<file path="src/rtl/i2c_target_regfile.sv">
// I2C target with a byte-wide register file and a parallel host port.
// Define I2C_TARGET_GLITCH_FILTER_EN to add a 3-sample filter on SCL/SDA.
module i2c_target_regfile #(
   parameter logic [6:0]  DEV_ADDR = 7'h50,
   parameter int unsigned NUM_REGS = 16
) (
   input  logic                        clk_i,
   input  logic                        rst_i,
   input  logic                        scl_i,
   input  logic                        sda_i,
   output logic                        sda_oe_o,
   input  logic [$clog2(NUM_REGS)-1:0] reg_addr_i,
   input  logic                        reg_we_i,
   input  logic [7:0]                  reg_wdata_i,
   output logic [7:0]                  reg_rdata_o,
   output logic                        wr_evt_o,
   output logic [$clog2(NUM_REGS)-1:0] wr_evt_addr_o,
   output logic                        busy_o
);
   localparam int unsigned AW = $clog2(NUM_REGS);

   typedef enum logic [3:0] {
      StIdle, StAddr, StAddrAck, StPtr, StPtrAck,
      StWrData, StWrAck, StRdData, StRdMack, StWait
   } state_e;

   logic scl_s1_q, scl_s2_q, sda_s1_q, sda_s2_q, scl_prev_q, sda_prev_q;
   logic scl_f, sda_f;

   always_ff @(posedge clk_i) begin
      if (rst_i) begin
         scl_s1_q   <= 1'b1;
         scl_s2_q   <= 1'b1;
         sda_s1_q   <= 1'b1;
         sda_s2_q   <= 1'b1;
         scl_prev_q <= 1'b1;
         sda_prev_q <= 1'b1;
      end else begin
         scl_s1_q   <= scl_i;
         scl_s2_q   <= scl_s1_q;
         sda_s1_q   <= sda_i;
         sda_s2_q   <= sda_s1_q;
         scl_prev_q <= scl_f;
         sda_prev_q <= sda_f;
      end
   end

`ifdef I2C_TARGET_GLITCH_FILTER_EN
   logic [1:0] scl_h_q, sda_h_q;

   always_ff @(posedge clk_i) begin
      if (rst_i) begin
         scl_h_q <= 2'b11;
         sda_h_q <= 2'b11;
      end else begin
         scl_h_q <= {scl_h_q[0], scl_s2_q};
         sda_h_q <= {sda_h_q[0], sda_s2_q};
      end
   end

   // The previous filtered value doubles as the hold value until 3 samples agree.
   assign scl_f = (scl_s2_q == scl_h_q[0] && scl_h_q[0] == scl_h_q[1]) ? scl_s2_q : scl_prev_q;
   assign sda_f = (sda_s2_q == sda_h_q[0] && sda_h_q[0] == sda_h_q[1]) ? sda_s2_q : sda_prev_q;
`else
   assign scl_f = scl_s2_q;
   assign sda_f = sda_s2_q;
`endif

   logic scl_rise, scl_fall, start_det, stop_det;
   assign scl_rise  = scl_f & ~scl_prev_q;
   assign scl_fall  = ~scl_f & scl_prev_q;
   assign start_det = scl_f & scl_prev_q & ~sda_f & sda_prev_q;
   assign stop_det  = scl_f & scl_prev_q & sda_f & ~sda_prev_q;

   state_e          state_q, state_d;
   logic [2:0]      cnt_q, cnt_d;
   logic [7:0]      sh_q, sh_d;
   logic [AW-1:0]   ptr_q, ptr_d, ptr_inc;
   logic            rw_q, rw_d, mack_q, mack_d, oe_q, oe_d, busy_q, busy_d, evt_q, evt_d;
   logic [AW-1:0]   evt_addr_q, evt_addr_d;
   logic [7:0]      rdata_q;
   logic [7:0]      regs_q [NUM_REGS];
   logic [7:0]      regs_d [NUM_REGS];
   logic [7:0]      rx_byte;

   assign rx_byte = {sh_q[6:0], sda_f};
   assign ptr_inc = ptr_q + 1'b1;

   always_comb begin
      state_d    = state_q;
      cnt_d      = cnt_q;
      sh_d       = sh_q;
      ptr_d      = ptr_q;
      rw_d       = rw_q;
      mack_d     = mack_q;
      oe_d       = oe_q;
      busy_d     = busy_q;
      evt_d      = 1'b0;
      evt_addr_d = evt_addr_q;
      regs_d     = regs_q;
      if (reg_we_i) regs_d[reg_addr_i] = reg_wdata_i;
      // I2C commit below is assigned last so it wins a same-register collision.
      if (start_det) begin
         state_d = StAddr;
         cnt_d   = '0;
         oe_d    = 1'b0;
      end else if (stop_det) begin
         state_d = StIdle;
         oe_d    = 1'b0;
         busy_d  = 1'b0;
      end else begin
         case (state_q)
            StAddr: if (scl_rise) begin
               sh_d  = rx_byte;
               cnt_d = cnt_q + 3'd1;
               if (cnt_q == 3'd7) begin
                  if (rx_byte[7:1] == DEV_ADDR) begin
                     state_d = StAddrAck;
                     rw_d    = rx_byte[0];
                     busy_d  = 1'b1;
                  end else begin
                     state_d = StIdle;
                     busy_d  = 1'b0;
                  end
               end
            end
            // First fall drives the ACK low, the second fall ends the ACK clock.
            StAddrAck, StPtrAck, StWrAck: if (scl_fall) begin
               cnt_d = '0;
               if (!oe_q) begin
                  oe_d = 1'b1;
               end else if (state_q == StAddrAck && rw_q) begin
                  sh_d    = regs_q[ptr_q];
                  oe_d    = ~regs_q[ptr_q][7];
                  state_d = StRdData;
               end else begin
                  oe_d    = 1'b0;
                  state_d = StWrData;
               end
            end
            StPtr: if (scl_rise) begin
               sh_d  = rx_byte;
               cnt_d = cnt_q + 3'd1;
               if (cnt_q == 3'd7) begin
                  ptr_d   = rx_byte[AW-1:0];
                  state_d = StPtrAck;
               end
            end
            StWrData: if (scl_rise) begin
               sh_d  = rx_byte;
               cnt_d = cnt_q + 3'd1;
               if (cnt_q == 3'd7) begin
                  regs_d[ptr_q] = rx_byte;
                  evt_d         = 1'b1;
                  evt_addr_d    = ptr_q;
                  ptr_d         = ptr_inc;
                  state_d       = StWrAck;
               end
            end
            StRdData: begin
               if (scl_rise) begin
                  cnt_d = cnt_q + 3'd1;
                  if (cnt_q == 3'd7) begin
                     state_d = StRdMack;
                     mack_d  = 1'b0;
                  end
               end else if (scl_fall) begin
                  sh_d = {sh_q[6:0], 1'b0};
                  oe_d = ~sh_q[6];
               end
            end
            StRdMack: begin
               if (scl_rise) begin
                  if (sda_f) begin
                     state_d = StWait;
                  end else begin
                     ptr_d  = ptr_inc;
                     sh_d   = regs_q[ptr_inc];
                     mack_d = 1'b1;
                  end
               end else if (scl_fall) begin
                  if (mack_q) begin
                     oe_d    = ~sh_q[7];
                     cnt_d   = '0;
                     state_d = StRdData;
                  end else begin
                     oe_d = 1'b0;
                  end
               end
            end
            StIdle, StWait: ;
            default: state_d = StIdle;
         endcase
      end
      // The pointer phase follows the address ACK of a write.
      if (state_q == StAddrAck && state_d == StWrData) state_d = StPtr;
   end

   always_ff @(posedge clk_i) begin
      if (rst_i) begin
         state_q    <= StIdle;
         cnt_q      <= '0;
         sh_q       <= '0;
         ptr_q      <= '0;
         rw_q       <= 1'b0;
         mack_q     <= 1'b0;
         oe_q       <= 1'b0;
         busy_q     <= 1'b0;
         evt_q      <= 1'b0;
         evt_addr_q <= '0;
         rdata_q    <= '0;
         for (int i = 0; i < NUM_REGS; i++) regs_q[i] <= '0;
      end else begin
         state_q    <= state_d;
         cnt_q      <= cnt_d;
         sh_q       <= sh_d;
         ptr_q      <= ptr_d;
         rw_q       <= rw_d;
         mack_q     <= mack_d;
         oe_q       <= oe_d;
         busy_q     <= busy_d;
         evt_q      <= evt_d;
         evt_addr_q <= evt_addr_d;
         rdata_q    <= regs_q[reg_addr_i];
         regs_q     <= regs_d;
      end
   end

   assign sda_oe_o      = oe_q;
   assign reg_rdata_o   = rdata_q;
   assign wr_evt_o      = evt_q;
   assign wr_evt_addr_o = evt_addr_q;
   assign busy_o        = busy_q;

endmodule

</file>
<file path="config.mk">
export PLATFORM = asap7
export DESIGN_NAME = i2c_target_regfile
export DESIGN_NICKNAME = d
export VERILOG_FILES = /design/src/rtl/i2c_target_regfile.sv
export SDC_FILE = /design/constraint.sdc
export NUM_CORES = 1
export LEC_CHECK = 0
export BUFFER_PORTS_ARGS = -buffer_cell BUFx4_ASAP7_75t_R
export CAP_MARGIN = 10
export CORE_MARGIN = 2
export CORE_UTILIZATION = 34
export CORNER = WC
export CTS_CLUSTER_SIZE = 8
export DETAILED_ROUTE_END_ITERATION = 12
export PLACE_DENSITY = 0.55
export SLEW_MARGIN = 5
export SYNTH_ARGS = -nofsm -noshare
export SYNTH_HDL_FRONTEND = slang
export SYNTH_SLANG_ARGS = --single-unit
export TNS_END_PERCENT = 1
</file>
<file path="constraint.sdc">
# times in ps, capacitances in fF
create_clock -name clk_i -period 1144 [get_ports clk_i]
set_input_delay 228.8 -clock clk_i [delete_from_list [all_inputs] [get_ports clk_i]]
set_output_delay 228.8 -clock clk_i [all_outputs]
set_load 5 [all_outputs]
</file>
# --- After elaboration in Yosys (flattened, before gate mapping) ---
# Cells that the tools add are included.
classes:
  n_addsub: 2
  multipliers: 0
  div_mod_pow: 0
  n_lt_le_gt_ge: 5
  n_eq_ne: 30
  shifts: 0
  muxes: 83
  bitwise: 21
  reduce_logical: 29
op_table:
  columns: ["cell", "count"]
  rows:
  - ["2-to-1 mux 128 bit", 6]
  - ["bitwise mux 128 bit", 2]
  - ["2-to-1 mux 8 bit", 16]
  - ["binary-select mux 8 bit (select 4 bit)", 3]
  - ["2-to-1 mux 4 bit", 22]
  - ["demux 8 bit (select 4 bit)", 2]
  - ["inequality test 2 bit, second input constant", 16]
  - ["one-hot mux 8 bit (4 select lines)", 1]
  - ["one-hot mux 4 bit (7 select lines)", 1]
  - ["equality test 4 x 3 -> 1 bit, second input constant", 5]
  - ["2-to-1 mux 1 bit", 18]
  - ["greater-or-equal comparator 5 bit, second input constant", 3]
  - ["2-to-1 mux 3 bit", 5]
  - ["inverter 4 -> 5 bit", 3]
  - ["AND reduction 7 bit", 2]
  - ["one-hot mux 4 bit (3 select lines)", 1]
  - ["AND reduction 6 bit", 2]
  - ["inverter 1 bit", 11]
  - ["AND reduction 11 bit", 1]
  - ["less-than comparator 5 x 1 -> 1 bit, second input constant", 2]
  - ["one-hot mux 3 bit (3 select lines)", 1]
  - ["AND reduction 9 bit", 1]
  - ["nonzero test 3 bit", 3]
  - ["OR reduction 3 bit", 3]
  - ["other kinds (21)", 40]
word_totals:
  reg_bits: 170
  latchBits: 0
  ramBits: 0
  romBits: 0
  inputBits: 17
  mem_count: 0

# --- Longest topological paths before layout ---
# Gate-level depths: netlist (run 1).
logic_depth:
  depth_word: 13
  depth_mapped: 12
  ltp_nobuf: 6

# --- Worst setup path after synthesis (run 1) ---
# Ideal clock, no wire load.
synth_timing:
  path_kind: "input to register"
  startpoint: "input port reg_addr_i[2]"
  endpoint: "register regs_q[47] (netlist bit)"
  arrival_time_ps: 665.1
  required_ps: 1135.5
  path_slack_ps: 470.5
  path_stages: 9
  cell_sequence: "BUFx2 BUFx2 INVx1 AND5x1 BUFx2 NOR2x1 AO21x1 OA211x2 BUFx2"
synth_via:
  elab_chain_cells: 13
  elab_cells_between_ends: 14
  cone_classes: "order compare: 2; mux: 10; bitwise: 1; reduce/logical: 1"
synth_lines:
  columns: ["element", "line_no", "source"]
  rows:
  - ["start: declaration", "12", "input logic [$clog2(NUM_REGS)-1:0] reg_addr_i,"]
  - ["inverter 4 -> 5 bit (not written as such) (*)", "101", "if (reg_we_i) regs_d[reg_addr_i] = reg_wdata_i;"]
  - ["greater-or-equal comparator 5 bit (not written as such) or less-than comparator 5 x 1 -> 1 bit (tied branches)", "101", null]
  - ["logical AND 1 bit (not written as such)", "101", null]
  - ["2-to-1 mux 8 bit (not written as such)", "101", null]
  - ["demux 8 bit (select 4 bit) (*)", "101", null]
  - ["bitwise mux 128 bit (*)", "101", null]
  - ["2-to-1 mux 128 bit (*)", "101", null]
  - ["bitwise mux 128 bit", "153", "regs_d[ptr_q] = rx_byte;"]
  - ["2-to-1 mux 128 bit", "152", "if (cnt_q == 3'd7) begin"]
  - ["2-to-1 mux 128 bit", "149", "StWrData: if (scl_rise) begin"]
  - ["2-to-1 mux 128 bit", "112", "case (state_q)"]
  - ["2-to-1 mux 128 bit", "107", "end else if (stop_det) begin"]
  - ["2-to-1 mux 128 bit (*)", "103", "if (start_det) begin"]
  - ["end signal: assignment", "225", "regs_q <= regs_d;"]
  - ["end: declaration", "82", "logic [7:0] regs_q [NUM_REGS];"]
# Every way passes the cells marked *; elsewhere a longest branch is shown, timed or not.
# A chain may end at the register's enable or synchronous reset.

# --- Final worst setup path (run 1) ---
layout_timing:
  startpoint: "register ptr_q[1]"
  endpoint: "register sh_q[2]"
layout_via:
  elab_chain_cells: 8
  elab_cells_between_ends: 15
  cone_classes: "add/sub: 1; mux: 12; bitwise: 2"
layout_lines:
  columns: ["element", "line_no", "source"]
  rows:
  - ["start: declaration", "78", "logic [AW-1:0] ptr_q, ptr_d, ptr_inc;"]
  - ["start signal: assignment", "217", "ptr_q <= ptr_d;"]
  - ["adder 4 x 1 -> 4 bit or inverter 4 -> 5 bit (tied branches)", "87, 133", null]
  - ["inverter 4 -> 5 bit (not written as such) or binary-select mux 8 bit (select 4 bit) (tied branches)", "178, 133", null]
  - ["binary-select mux 8 bit (select 4 bit) or 2-to-1 mux 8 bit (tied branches)", "178, 133", null]
  - ["2-to-1 mux 8 bit, on equally long branches", "178, 133", null]
  - ["2-to-1 mux 8 bit, on equally long branches", "178, 132", null]
  - ["2-to-1 mux 8 bit, on equally long branches", "174, 130", null]
  - ["2-to-1 mux 8 bit, on equally long branches", "173, 128", null]
  - ["one-hot mux 8 bit (4 select lines) (*)", "112", null]
  - ["end signal: assignment", "203", "sh_q <= '0;"]
  - ["end signal: assignment", "216", "sh_q <= sh_d;"]
  - ["end: declaration", "77", "logic [7:0] sh_q, sh_d;"]
# Every way passes the cells marked *; elsewhere a longest branch is shown, timed or not. The select of a mux whose other input is x is not followed.

==> flow_summary.json, run 1 <==
{
  "outcome": "complete, no violations",
  "clockRootBuffer": "BUFx8_ASAP7_75t_R",
  "numClockSinks": 170,
  "worst_path_largest_cell_delay_ps": 169,
  "tritoncts": "built",
  "synth.yosys.seq_area_share": 0.245,
  "grt_remaining_overflow": 0,
  "htree_levels": 4,
  "critical_path_arrival_ps": 835,
  "cap_violations": 0,
  "cp.depth": 7,
  "power.total_uw": 350,
  "crit_type": "reg2reg",
  "synth_seq_cells": 170,
  "io_pins": 32,
  "cts_buffers": 17,
  "synth_warnings": 1,
  "critPathMaxFanout": 97,
  "critical_path.slowest_cell": "DFFHQNx3_ASAP7_75t_R",
  "routed-wl-m4_um": 594,
  "postRouteAntennaNets": 0,
  "number_of_instances_on_the_worst_hold_path": 1,
  "crit_path_launch_type": "flop",
  "detail_route.wirelength_um": 5850,
  "worst_r2r_path_depth": 7,
  "crit_required_ps": 1256,
  "fp.coreArea_sq_um": 584,
  "layout.cells.most_common_list": "NAND2x1_ASAP7_75t_R (352), OA211x2_ASAP7_75t_R (279), DFFHQNx1_ASAP7_75t_R (168), AO21x1_ASAP7_75t_R (133), INVx1_ASAP7_75t_R (110)",
  "final_period_minus_worst_setup_slack_ps": 722,
  "synthToLayoutAreaGrowth_pct": -3.22,
  "grt_first_pass_wirelength_um": 8370,
  "avgRoutedWirePerCell_um": 3.28,
  "fp-row-count": 89,
  "worstSkewPairLatency_ps": 127,
  "die_area_sq_um": 805,
  "maxSlewHeadroom": 0.169,
  "vias_in_the_first_global_route": 13175,
  "all_layer_global_routing_usage": 0.0858,
  "wl_m2_um": 2250,
  "synthesized_area_divided_by_synthesized_cell_count_sq_um": 0.110,
  "postCtsSetupBuffers": 0,
  "grt_max_degree": 98,
  "number_of_remaining_drc_errors": 0,
  "mostFrequentLayoutCell": "NAND2x1_ASAP7_75t_R",
  "routed-wl-m3_um": 2890,
  "place.detailed.hpwl_um": 3950,
  "synth.lib_cells_used.distinct": 36,
  "setup_repair_after_global_routing_missed_its_margin": "no",
  "postCtsResizedCells": 0,
  "cp.buffers_inverters": 1,
  "start_util": 0.346,
  "finalMaxSlewViolations": 0,
  "post-synth-top-area-fraction": 0.245,
  "cts_buffer_depth": 2,
  "cpLargestDelayFamily": "simple AND/OR/NAND/NOR gates",
  "ir_worst_vdd_mv": 0.965,
  "timing.critical_path.to_type": "flop",
  "worst_hold_path_type": "reg2reg",
  "power.density_cell_area_nw_per_um2": 1790,
  "portBuffers": 31,
  "dr.pass1.iters": 6,
  "yosysTopAreaCell": "DFFHQNx1_ASAP7_75t_R",
  "route.detailed.vias_per_inst": 8.92,
  "synth_area_sq_um": 202,
  "die_height_um": 28.4,
  "detailroute.via_count": 15897,
  "total_leakage_power_uw": 2.84,
  "synthesis.instances": 1837,
  "setup-tns-final_ps": 0,
  "synth.area.top_cells": "DFFHQNx1_ASAP7_75t_R (25%), OA211x2_ASAP7_75t_R (16%), NAND2x1_ASAP7_75t_R (15%)",
  "gpl.final_weighted_congestion": 0.629,
  "synth_net_count": 1854,
  "timing.clock.skew_ps": 16.0,
  "period_share": 0.632,
  "layout_cell_share_with_drive_strength_beyond_1": 0.336,
  "finalHoldViolCount": 0,
  "worst-slew-pin-transition_ps": 266,
  "max_freq_ghz": 1.38,
  "setup_violators_final": 0,
  "detail_route.iter0.violations": 531,
  "worstPathCellList": "BUFx6f > NOR2x1 > XNOR2x2 > OR3x1 > AO33x2 > OR4x1 > AND3x1",
  "chipWidth_um": 28.4,
  "hold_buffers": 0,
  "worst_setup_hold_path_clk_slew_ps": 21,
  "num-nets-final": 1609,
  "diodes": 0
}
-- synthesized netlist by cell type --
master and number:
AND5x1_ASAP7_75t_R 6, DFFHQNx1_ASAP7_75t_R 170, NOR2x1_ASAP7_75t_R 99, OR5x1_ASAP7_75t_R 10, MAJx2_ASAP7_75t_R 1, OAI21x1_ASAP7_75t_R 2, OAI22x1_ASAP7_75t_R 1, BUFx3_ASAP7_75t_R 35
NAND2x1_ASAP7_75t_R 352, AO211x2_ASAP7_75t_R 1, AND3x1_ASAP7_75t_R 36, NOR3x1_ASAP7_75t_R 3, AOI21x1_ASAP7_75t_R 4, AO33x2_ASAP7_75t_R 9, INVx2_ASAP7_75t_R 1, OR4x1_ASAP7_75t_R 24
INVx1_ASAP7_75t_R 113, OA21x2_ASAP7_75t_R 104, XOR2x2_ASAP7_75t_R 1, XNOR2x2_ASAP7_75t_R 5, AO222x2_ASAP7_75t_R 6, OA211x2_ASAP7_75t_R 279, AO21x1_ASAP7_75t_R 133, NAND3x1_ASAP7_75t_R 1
AND4x1_ASAP7_75t_R 14, OA31x2_ASAP7_75t_R 1, BUFx4f_ASAP7_75t_R 5, BUFx6f_ASAP7_75t_R 9, OR2x2_ASAP7_75t_R 10, AND2x2_ASAP7_75t_R 33, AO32x1_ASAP7_75t_R 12, AND5x2_ASAP7_75t_R 1
AO221x1_ASAP7_75t_R 6, OR3x1_ASAP7_75t_R 74, AOI211x1_ASAP7_75t_R 11, BUFx2_ASAP7_75t_R 265
-- power breakdown --
part           switching, uW  internal [uW]
Sequential              3.30            143
Clock                   68.1           93.8
Combinational           21.4           17.3
Total                   92.8            254
-- flip-flops by register name, indices dropped and copies added, names as in the netlist, 3 cells and up --
signal,flops
reg_rdata_o,8
ptr_q,4
regs_q,128
sh_q,8
state_q,4
cnt_q,3
wr_evt_addr_o,4
-- cells by family after synthesis --
logic type / count (synthesis) / synth area share
flops: 170 / 0.245
fa+ha+maj: 1 / 0.000649
simple gates: 663 / 0.294
compound gates: 569 / 0.310
buf+inv: 428 / 0.145
xor+xnor: 6 / 0.00476
-- layer usage --
| layer | share of wire | GRT usage | vias to the layer above |
|---|---|---|---|
| M1 | - | - | 5789 |
| M5 | 0.020 | 0.0180 | 0 |
| M7 | 0 | 0 | - |
| M6 | 0 | 0 | 0 |
| M4 | 0.10 | 0.0233 | 97 |
| M3 | 0.49 | 0.175 | 1099 |
| M2 | 0.38 | 0.199 | 8912 |
-- layout make-up --
| cell class | instances | area, sq um |
|---|---|---|
| Multi-Input combinational cell | 1239 | 123 |
| Inverter | 114 | 5.07 |
| Timing Repair Buffer | 50 | 4.80 |
| Sequential cell | 170 | 49.6 |
| Clock inverter | 13 | 1.71 |
| Clock buffer | 19 | 5.95 |
| Tap cell | 178 | 5.19 |
| Fill cell | 2791 | 388 |
-- through the flow --
| step | area [sq um] | std cells | util | setup WS, ps | hold slack, ps |
|---|---|---|---|---|---|
| 5_1_grt | 196 | 1783 | 0.335 | 407 | 71.9 |
| 3_5_place_dp | 188 | 1751 | 0.322 | 332 | 69.2 |
| 3_3_place_gp | 188 | 1751 | 0.322 | 333 | 69.7 |
| 4_1_cts | 196 | 1783 | 0.335 | 449 | 70.3 |
| 6_report | 196 | 1783 | 0.335 | 422 | 69.1 |
| 2_1_floorplan | 202 | 1837 | - | 470 | 67.4 |
-- worst paths after layout --
kind             end  slack [ps]      from
max          sh_q[2]         422  ptr_q[1]
min            sda_f          69  sda_s1_q
max reg2reg  sh_q[2]         422  ptr_q[1]
min reg2reg    sda_f          69  sda_s1_q
Power figures use the tool's default switching activity.
==> run 2: changes to the inputs <==
--- a/config.mk
+++ b/config.mk
@@ -12,7 +12,7 @@
 export CORNER = WC
 export CTS_CLUSTER_SIZE = 8
 export DETAILED_ROUTE_END_ITERATION = 12
-export PLACE_DENSITY = 0.55
+export PLACE_DENSITY = 0.57
 export SLEW_MARGIN = 5
 export SYNTH_ARGS = -nofsm -noshare
 export SYNTH_HDL_FRONTEND = slang
==> constraint.sdc (replaced) <==
# times in ps, capacitances in fF
create_clock -name clk_i -period 601 [get_ports clk_i]
set_input_delay 120.2 -clock clk_i [delete_from_list [all_inputs] [get_ports clk_i]]
set_output_delay 120.2 -clock clk_i [all_outputs]
set_load 5 [all_outputs]
==> flow_summary.json, run 2 (synthesized netlist as in run 1, its figures left out) <==
{
  "fp-row-count": 89,
  "worstPathCellList": "INVx1 > OR3x1 > AND2x2 > OR4x1 > BUFx3 > OR4x1 > AND3x1",
  "portBuffers": 31,
  "number_of_instances_on_the_worst_hold_path": 2,
  "worst_r2r_path_depth": 7,
  "critPathMaxFanout": 13,
  "detail_route.wirelength_um": 5930,
  "setup-tns-final_ps": 0,
  "max_freq_ghz": 1.78,
  "grt_remaining_overflow": 0,
  "numClockSinks": 170,
  "num-nets-final": 1675,
  "cpLargestDelayFamily": "simple AND/OR/NAND/NOR gates",
  "all_layer_global_routing_usage": 0.0866,
  "crit-reg2reg-capture": "sh_q[6]",
  "cap_violations": 0,
  "cp.buffers_inverters": 2,
  "timing.clock.skew_ps": 11.3,
  "postCtsSetupBuffers": 0,
  "setup_violators_final": 0,
  "dr.pass1.iters": 5,
  "start_point_of_the_worst_hold_path": "scl_i",
  "critical_path.slowest_cell": "DFFHQNx1_ASAP7_75t_R",
  "tritoncts": "built",
  "crit_type": "reg2reg",
  "power.density_cell_area_nw_per_um2": 3390,
  "grt_first_pass_wirelength_um": 8440,
  "placed_area_sq_um": 194,
  "htree_levels": 4,
  "mostFrequentLayoutCell": "NAND2x1_ASAP7_75t_R",
  "maxSlewHeadroom": 0.250,
  "crit_path_launch_type": "flop",
  "crit_start": "state_q[0]",
  "number_of_remaining_drc_errors": 0,
  "detail_route.iter0.violations": 454,
  "setup_repair_after_global_routing_missed_its_margin": "no",
  "die_height_um": 28.4,
  "worst_hold_path_type": "in2reg",
  "clockRootBuffer": "BUFx8_ASAP7_75t_R",
  "largest_register_ffs": 128,
  "ir_worst_vdd_mv": 1.75,
  "avgRoutedWirePerCell_um": 3.21,
  "final_period_minus_worst_setup_slack_ps": 563,
  "gpl.final_weighted_congestion": 0.629,
  "route.detailed.vias_per_inst": 8.82,
  "total_leakage_power_uw": 3.01,
  "cts_buffer_depth": 2,
  "io_pins": 32,
  "period_share": 0.937,
  "die_area_sq_um": 805,
  "worst_setup_hold_path_clk_slew_ps": 22,
  "outcome": "complete, no violations",
  "crit_required_ps": 711,
  "fp.coreArea_sq_um": 584,
  "place.detailed.hpwl_um": 4160,
  "worst_path_largest_cell_delay_ps": 123,
  "largest-register": "regs_q",
  "chipWidth_um": 28.4,
  "layout.cells.most_common_list": "NAND2x1_ASAP7_75t_R (352), OA211x2_ASAP7_75t_R (279), DFFHQNx1_ASAP7_75t_R (168), AO21x1_ASAP7_75t_R (133), INVx1_ASAP7_75t_R (110)",
  "start_util": 0.346,
  "layout.cell_area.non_filler_sq_um": 203,
  "r2r_setup_slack_ps": 38,
  "worst_r2r_startpoint": "state_q[0]",
  "synthToLayoutAreaGrowth_pct": 0.332,
  "timing.critical_path.to_type": "flop",
  "finalMaxSlewViolations": 0,
  "critical_path_arrival_ps": 673,
  "hold_end": "scl_s1_q",
  "cts_buffers": 17,
  "finalHoldViolCount": 0,
  "diodes": 0,
  "detailroute.via_count": 16305,
  "vias_in_the_first_global_route": 13528,
  "grt_max_degree": 59,
  "worst-slew-pin-transition_ps": 240,
  "postRouteAntennaNets": 0,
  "cp_dominant_cell_by_count": "OR4x1_ASAP7_75t_R",
  "layout_cell_share_with_drive_strength_beyond_1": 0.363,
  "worstSkewPairLatency_ps": 124
}
==> run 2: worst register-to-register path, stage delays in order, from the launching register on <==
cell	delay, ps
DFFHQNx1_ASAP7_75t_R	123
INVx1_ASAP7_75t_R	64
OR3x1_ASAP7_75t_R	83
AND2x2_ASAP7_75t_R	45
OR4x1_ASAP7_75t_R	80
BUFx3_ASAP7_75t_R	61
OR4x1_ASAP7_75t_R	69
AND3x1_ASAP7_75t_R	28
==> run 2: what timing repair did <==
item | in CTS | in global routing
setup endpoints to repair | 0 | 1
hold buffers | 0 | 0
gates resized for setup | 0 | 1
==> run 2: area by class of cell <==
| cell class | instances | area (sq um) |
|---|---|---|
| well taps | 178 | 5.19 |
| clock buffers | 21 | 6.59 |
| flip-flops and latches | 170 | 49.6 |
| clock inverters | 11 | 2.51 |
| inverters | 114 | 5.07 |
| fillers | 2773 | 381 |
| repair buffers | 116 | 10.5 |
| multi-input cells | 1239 | 123 |
==> run 2: worst max-delay path by stage <==
stage	depth (start not counted)	end	slack, ps
2_1_floorplan	11	regs_q[15]	35
3_3_place_gp	6	regs_q[62]	35
3_5_place_dp	6	regs_q[57]	29
4_1_cts	6	regs_q[7]	24
5_1_grt	7	regs_q[18]	22
6_report	7	sh_q[6]	38
==> run 2: layer usage <==
| layer | GRT usage | wire, um |
|---|---|---|
| M2 | 0.197 | 2200 |
| M3 | 0.174 | 2870 |
| M4 | 0.0295 | 693 |
| M5 | 0.0198 | 164 |
| M6 | 0 | 0 |
| M7 | 0 | 0 |
==> run 2: power breakdown <==
| part | leakage [uW] | internal, uW | switching, uW |
|---|---|---|---|
| Sequential | 0.440 | 272 | 5.91 |
| Combinational | 2.40 | 33.9 | 42.1 |
| Clock | 0.168 | 198 | 133 |
==> run 2: metrics by stage <==
step / std cells / utilization / total power (uW) / setup slack (ps) / hold slack (ps)
detailed placement: 1817 / 0.332 / 364 / 29.2 / 68.8
floorplan: 1837 / - / 354 / 34.8 / 67.4
finish: 1849 / 0.347 / 688 / 38.0 / 47.3
global route: 1849 / 0.347 / 703 / 22.1 / 39.3
CTS: 1849 / 0.347 / 689 / 24.3 / 39.9
global placement: 1817 / 0.332 / 364 / 35.1 / 69.7
